## config.mk

```make
export PLATFORM = asap7
export DESIGN_NAME = pwm_multi_timer
export DESIGN_NICKNAME = d
export VERILOG_FILES = /design/src/rtl/pwm_timer_pkg.sv /design/src/rtl/pwm_multi_timer_if.sv /design/src/rtl/pwm_compare_ch.sv /design/src/rtl/pwm_multi_timer.sv
export SDC_FILE = /design/constraint.sdc
export NUM_CORES = 1
export LEC_CHECK = 0
export ABC_AREA = 0
export BUFFER_PORTS_ARGS = -buffer_cell BUFx2_ASAP7_75t_R
export CAP_MARGIN = 0
export CORE_MARGIN = 1
export CORE_UTILIZATION = 35
export CORNER = BC
export CTS_CLUSTER_DIAMETER = 20
export DETAILED_ROUTE_END_ITERATION = 7
export GPL_TIMING_DRIVEN = 0
export PLACE_DENSITY_LB_ADDON = 0.15
export RECOVER_POWER = 50
export SLEW_MARGIN = 5
export SYNTH_ARGS = -nofsm -noshare
export SYNTH_HDL_FRONTEND = slang
export SYNTH_SLANG_ARGS = --single-unit
```

## constraint.sdc

```tcl
# times in ps, capacitances in fF
create_clock -name i_clk -period 280 [get_ports i_clk]
set_input_delay 42 -clock i_clk [delete_from_list [all_inputs] [get_ports i_clk]]
set_output_delay 42 -clock i_clk [all_outputs]
set_load 2 [all_outputs]
```

## src/rtl/pwm_timer_pkg.sv

```systemverilog
// Shared constants for the multi-channel PWM timer: mode encodings, count direction and default sizing.
package pwm_timer_pkg;

   localparam int unsigned DEF_CNT_W      = 10;
   localparam int unsigned DEF_NUM_CH     = 4;
   localparam int unsigned DEF_RST_PERIOD = 999;

   localparam logic MODE_EDGE   = 1'b0;
   localparam logic MODE_CENTER = 1'b1;

   typedef enum logic {
      DIR_UP   = 1'b0,
      DIR_DOWN = 1'b1
   } dir_t;

endpackage

```

## src/rtl/pwm_multi_timer_if.sv

```systemverilog
// Timer-to-channel bus: shadow load strobe, boundary commit strobe and the shared counter value.
interface pwm_multi_timer_if #(
   parameter int unsigned CNT_W = pwm_timer_pkg::DEF_CNT_W
);
   logic             load;
   logic             commit;
   logic [CNT_W-1:0] counter;

   modport master (output load, commit, counter);
   modport slave  (input  load, commit, counter);
endinterface

```

## src/rtl/pwm_compare_ch.sv

```systemverilog
// One PWM channel: shadow/active duty pair plus the counter comparator.
module pwm_compare_ch #(
   parameter int unsigned CNT_W = pwm_timer_pkg::DEF_CNT_W
) (
   input  logic             i_clk,
   input  logic             i_reset,
   pwm_multi_timer_if.slave bus,
   input  logic [CNT_W-1:0] duty_in,
   output logic             pwm_c
);

   logic [CNT_W-1:0] shd_duty_q;
   logic [CNT_W-1:0] act_duty_q;

   // On a coincident load and commit the active duty takes the old shadow.
   always_ff @(posedge i_clk) begin
      if (i_reset) begin
         shd_duty_q <= '0;
         act_duty_q <= '0;
      end else begin
         if (bus.load)   shd_duty_q <= duty_in;
         if (bus.commit) act_duty_q <= shd_duty_q;
      end
   end

   assign pwm_c = (bus.counter < act_duty_q);

endmodule

```

## src/rtl/pwm_multi_timer.sv

```systemverilog
// Multi-channel PWM timer with edge- and center-aligned counting and boundary-synchronous reloads.
module pwm_multi_timer
   import pwm_timer_pkg::*;
#(
   parameter int unsigned CNT_W      = DEF_CNT_W,
   parameter int unsigned NUM_CH     = DEF_NUM_CH,
   parameter int unsigned RST_PERIOD = DEF_RST_PERIOD
) (
   input  logic                    i_clk,
   input  logic                    i_reset,
   input  logic                    i_en,
   input  logic                    i_mode,
   input  logic [CNT_W-1:0]        i_period,
   input  logic [NUM_CH*CNT_W-1:0] i_duty,
   input  logic                    i_load,
   output logic [CNT_W-1:0]        o_counter,
   output logic                    o_dir,
   output logic [NUM_CH-1:0]       o_pwm,
   output logic                    o_period_tick
);

   localparam logic [CNT_W-1:0] PERIOD_RST = CNT_W'(RST_PERIOD);
   localparam logic [CNT_W-1:0] ONE        = CNT_W'(1);

   dir_t             dir_q;
   logic [CNT_W-1:0] cnt_q;
   logic [CNT_W-1:0] act_period_q;
   logic [CNT_W-1:0] shd_period_q;
   logic             act_mode_q;
   logic             shd_mode_q;
   logic             tick_q;
   logic             boundary_c;

   pwm_multi_timer_if #(.CNT_W(CNT_W)) ch_bus ();

   // Boundary: counter is about to return to 0; P = 0 makes every cycle a boundary.
   always_comb begin
      boundary_c = 1'b0;
      if (act_period_q == '0)
         boundary_c = 1'b1;
      else if (act_mode_q == MODE_EDGE)
         boundary_c = (cnt_q >= act_period_q);
      else if (dir_q == DIR_DOWN)
         boundary_c = (cnt_q <= ONE);
      else
         boundary_c = (cnt_q >= act_period_q) && (act_period_q == ONE);
   end

   always_ff @(posedge i_clk) begin
      if (i_reset) begin
         cnt_q        <= '0;
         dir_q        <= DIR_UP;
         tick_q       <= 1'b0;
         act_period_q <= PERIOD_RST;
         shd_period_q <= PERIOD_RST;
         act_mode_q   <= MODE_EDGE;
         shd_mode_q   <= MODE_EDGE;
      end else begin
         if (i_load) begin
            shd_period_q <= i_period;
            shd_mode_q   <= i_mode;
         end
         tick_q <= i_en && boundary_c;
         if (i_en) begin
            if (boundary_c) begin
               cnt_q        <= '0;
               dir_q        <= DIR_UP;
               act_period_q <= shd_period_q;
               act_mode_q   <= shd_mode_q;
            end else if (dir_q == DIR_DOWN) begin
               cnt_q <= cnt_q - ONE;
            end else if (act_mode_q == MODE_CENTER && cnt_q >= act_period_q) begin
               // Turnaround at the top: P is shown once, then count down from P-1.
               cnt_q <= act_period_q - ONE;
               dir_q <= DIR_DOWN;
            end else begin
               cnt_q <= cnt_q + ONE;
            end
         end
      end
   end

   assign ch_bus.load    = i_load;
   assign ch_bus.commit  = i_en && boundary_c;
   assign ch_bus.counter = cnt_q;

   for (genvar k = 0; k < int'(NUM_CH); k++) begin : g_ch
      pwm_compare_ch #(.CNT_W(CNT_W)) u_ch (
         .i_clk   (i_clk),
         .i_reset (i_reset),
         .bus     (ch_bus),
         .duty_in (i_duty[k*CNT_W +: CNT_W]),
         .pwm_c   (o_pwm[k])
      );
   end

   assign o_counter     = cnt_q;
   assign o_dir         = (dir_q == DIR_DOWN);
   assign o_period_tick = tick_q;

endmodule

```

==> impl_results.md <==
- Outcome: finished, violations left
- Failing checks: setup timing
- Yosys warnings: 1
- Switch share: a little over a quarter
- Final Wtd Congestion: approximately 0.59
- Logic pwr share: about 8.8%
- Rows: just under 60
- Cell taking the most area after synthesis: DFFHQNx1
- Static Leak: approximately 75 nW
- Fmax achieved: between 3 and 4 GHz
- Post-layout util: between 40 and 50%
- Port-buffer cells: between 60 and 70
- Fraction of layout cells with a size suffix above 1: 48.3%
- Post-synthesis async set-or-reset flop share: 0%
- CTS buffer count: 17
- Ports: 71
- Clock root buffer master: BUFx4
- Post-DP HPWL: between 1.5 and 2 mm
- Via Count: 6912
- Setup Skew: about 5.0 ps
- Routed WL: between 2 and 2.5 mm
- Register area share after synthesis: between 30% and 40%
- CP max FO: 4
- Mapped Area: around 91 sq um
- Fill count: 1309
- Post-synthesis cell type count: 34
- Drt first-iter violations: about 120
- RSZ-0062 raised after global routing: yes
- Peak supply drop: roughly 0.0053 V
- Yosys reg bits: approximately 110
- CTS max path bufs: 2
- Fin. max-slew vios: 0
- Die footprint: 327 sq um
- Routed Antenna Nets: 0
- Commonest cells after routing, fill and taps aside: BUFx2 (158), DFFHQNx1 (114), OA211x2 (91)
- Core area: about 260 sq um
- Initial Util: 35.5%
- Commonest non-fill, non-tap cell in the layout: BUFx2
- Tightest Pin Transition: 63.3 ps
- Sink Count: between 100 and 150
- TritonCTS clock tree: done
- DRC viols: 0
- Largest net degree at the start of global routing: 17
- Non-Filler Instances: 977
- Pwr dens: approximately 15000 nW/um^2
- Setup ws final: -27.2 ps
- Placed insts: 900
- Critical Path AT: ~270 ps
- Worst hold margin: around 6.1 ps
- Maximum capacitance violations: 0
- Reg power frac: 38.9%
- Yosys top cell area share: a little under two fifths
- CP Data Required Time: about 240 ps
- Global-route wire length before repair: ~3.5 mm
- Critical Path Sink Type: primary output
- WS Path Type: register to primary output
- All-Layer GR Usage: around 8.5%
- Mapped Cells: slightly above 700
- Final Cycle Share: 110%
- Gr ovfl total: 0
- WL M4: 180 um
- Mapped Nets: 769
- Rel. slew slack: between 80 and 90%
- Top cells by area, synth: DFFHQNx1 (37%), OA211x2 (12%), NAND2x1 (6.5%)
- Startpoint types: register
- Final count of negative-setup-slack endpoints: 4
- Layout area overhead: 21.4%
- Clock transition at path regs: between 10 and 15 ps
- Mean number of vias per cell: 7.07
- Die W: approximately 18 um
- Skew-Pair Late Insertion Delay: 64 ps
- Clk pwr share: between 50% and 60%
- Internal Power: approximately 1.2 mW
- Final #Nets: about 900
- Power, Total: approximately 1.7 mW
- DRT Pass-1 Iters: 4
- Vias in the first global route: roughly 6500
- P_sw: approximately 0.43 mW
- Prevailing post-synth register cell: DFFHQNx1
- CTS HTree Levels: 4
- Final hold vios: 0
- Ant. Diodes: 0
- HP Class: input port to register
- Tmin final: between 300 and 400 ps
- Mean area per synthesized cell: between 0.1 and 0.15 sq um
- M3 wire length: 1.05 mm
- Die H: approximately 18 um
- Average wire per standard cell: approximately 2.3 um
- Wire length on M2: 987 um
metal layers:
metal	share of wire (%)	vias up	GRT usage, %
M5	2.2	0	1.91
M3	46	321	16.4
M6	0	0	0
M2	44	3807	21.0
M1	-	2733	-
M4	7.9	51	2.29
M7	0	-	0
worst max-delay path, cell delays in order, from the launching register on:
cell and delay, ps:
DFFHQNx1 43, BUFx6f 19, NAND2x2 10, OAI21x1 7, AO22x1 20, AO222x2 29
AO221x1 20, MAJx2 19, MAJx2 20, BUFx3 14
area by class of cell:
cell class / count / area [sq um] / area share [%]
multi-input cells: 448 / 48.7 / 44.2
flip-flops and latches: 114 / 33.2 / 30.2
repair buffers: 117 / 8.72 / 7.92
plain buffers: 62 / 4.96 / 4.50
clock buffers: 20 / 4.68 / 4.25
inverters: 86 / 3.85 / 3.50
well taps: 118 / 3.44 / 3.13
clock inverters: 12 / 2.51 / 2.28
cell families (layout without fill, tap and decap cells):
logic type,count (synthesis),count (layout),share of synthesized area [%]
xor+xnor,22,22,3.92
compound gates,217,217,27.9
simple gates,188,188,18.6
buf+inv,152,297,9.91
fa+ha+maj,21,21,3.04
flops,114,114,36.7
state kept, by name (all words and copies together) (netlist names):
signal and flops:
g_ch.u_ch.act_duty_q 40, shd_mode_q 1, g_ch.u_ch.shd_duty_q 40, o_counter 10, shd_period_q 10, act_mode_q 1
o_dir 1, o_period_tick 1, act_period_q 10
what timing repair did:
item / 4_1_cts / 5_1_grt
resized for setup: 17 / 0
endpoints found under the hold margin: 48 / 0
hold buffers: 44 / 0
setup endpoints to repair: 4 / 4
setup buffers: 4 / 2
pin swaps: 21 / 8
stage by stage:
step / setup TNS (ps) / area [sq um] / setup WS (ps)
after CTS: -70.3 / 110 / -28.4
after detailed placement: -8.84 / 99.0 / -8.84
final: -73.2 / 110 / -27.2
after floorplan: 0 / 90.6 / 25.1
after global placement: -8.28 / 99.0 / -8.28
after global routing: -109 / 110 / -35.6
worst paths after layout:
path	from	end	slack (ps)	depth (start not counted)
max	o_counter[0]	o_pwm[3]	-27	9
min	i_period[7]	shd_period_q[7]	6	3
max reg2reg	o_counter[8]	g_ch[1].u_ch.act_duty_q[9]	7	9
min reg2reg	g_ch[1].u_ch.shd_duty_q[1]	g_ch[1].u_ch.act_duty_q[1]	38	1
Yosys cell counts, types with 4 or more instances:
cell type  count
AND2x2        19
AND3x1        24
AND4x1         7
AO21x1        48
AO221x1        5
AO22x1         6
AOI211x1      15
BUFx2         56
BUFx3          4
BUFx4f         5
DFFHQNx1     114
INVx1         82
INVx2          4
MAJx2         21
NAND2x1       67
NOR2x1        10
OA211x2       91
OA21x2        26
OAI21x1       10
OR2x2         11
OR3x1         46
XNOR2x2       20
power by group through the flow:
stage	Sequential, mW	Combinational [mW]	Clock [mW]
2_1_floorplan	0.666	0.0973	0
3_3_place_gp	0.668	0.127	0
3_5_place_dp	0.668	0.128	0
4_1_cts	0.649	0.148	0.877
5_1_grt	0.650	0.155	0.900
6_report	0.649	0.148	0.872
Power figures use the tool's default switching activity.
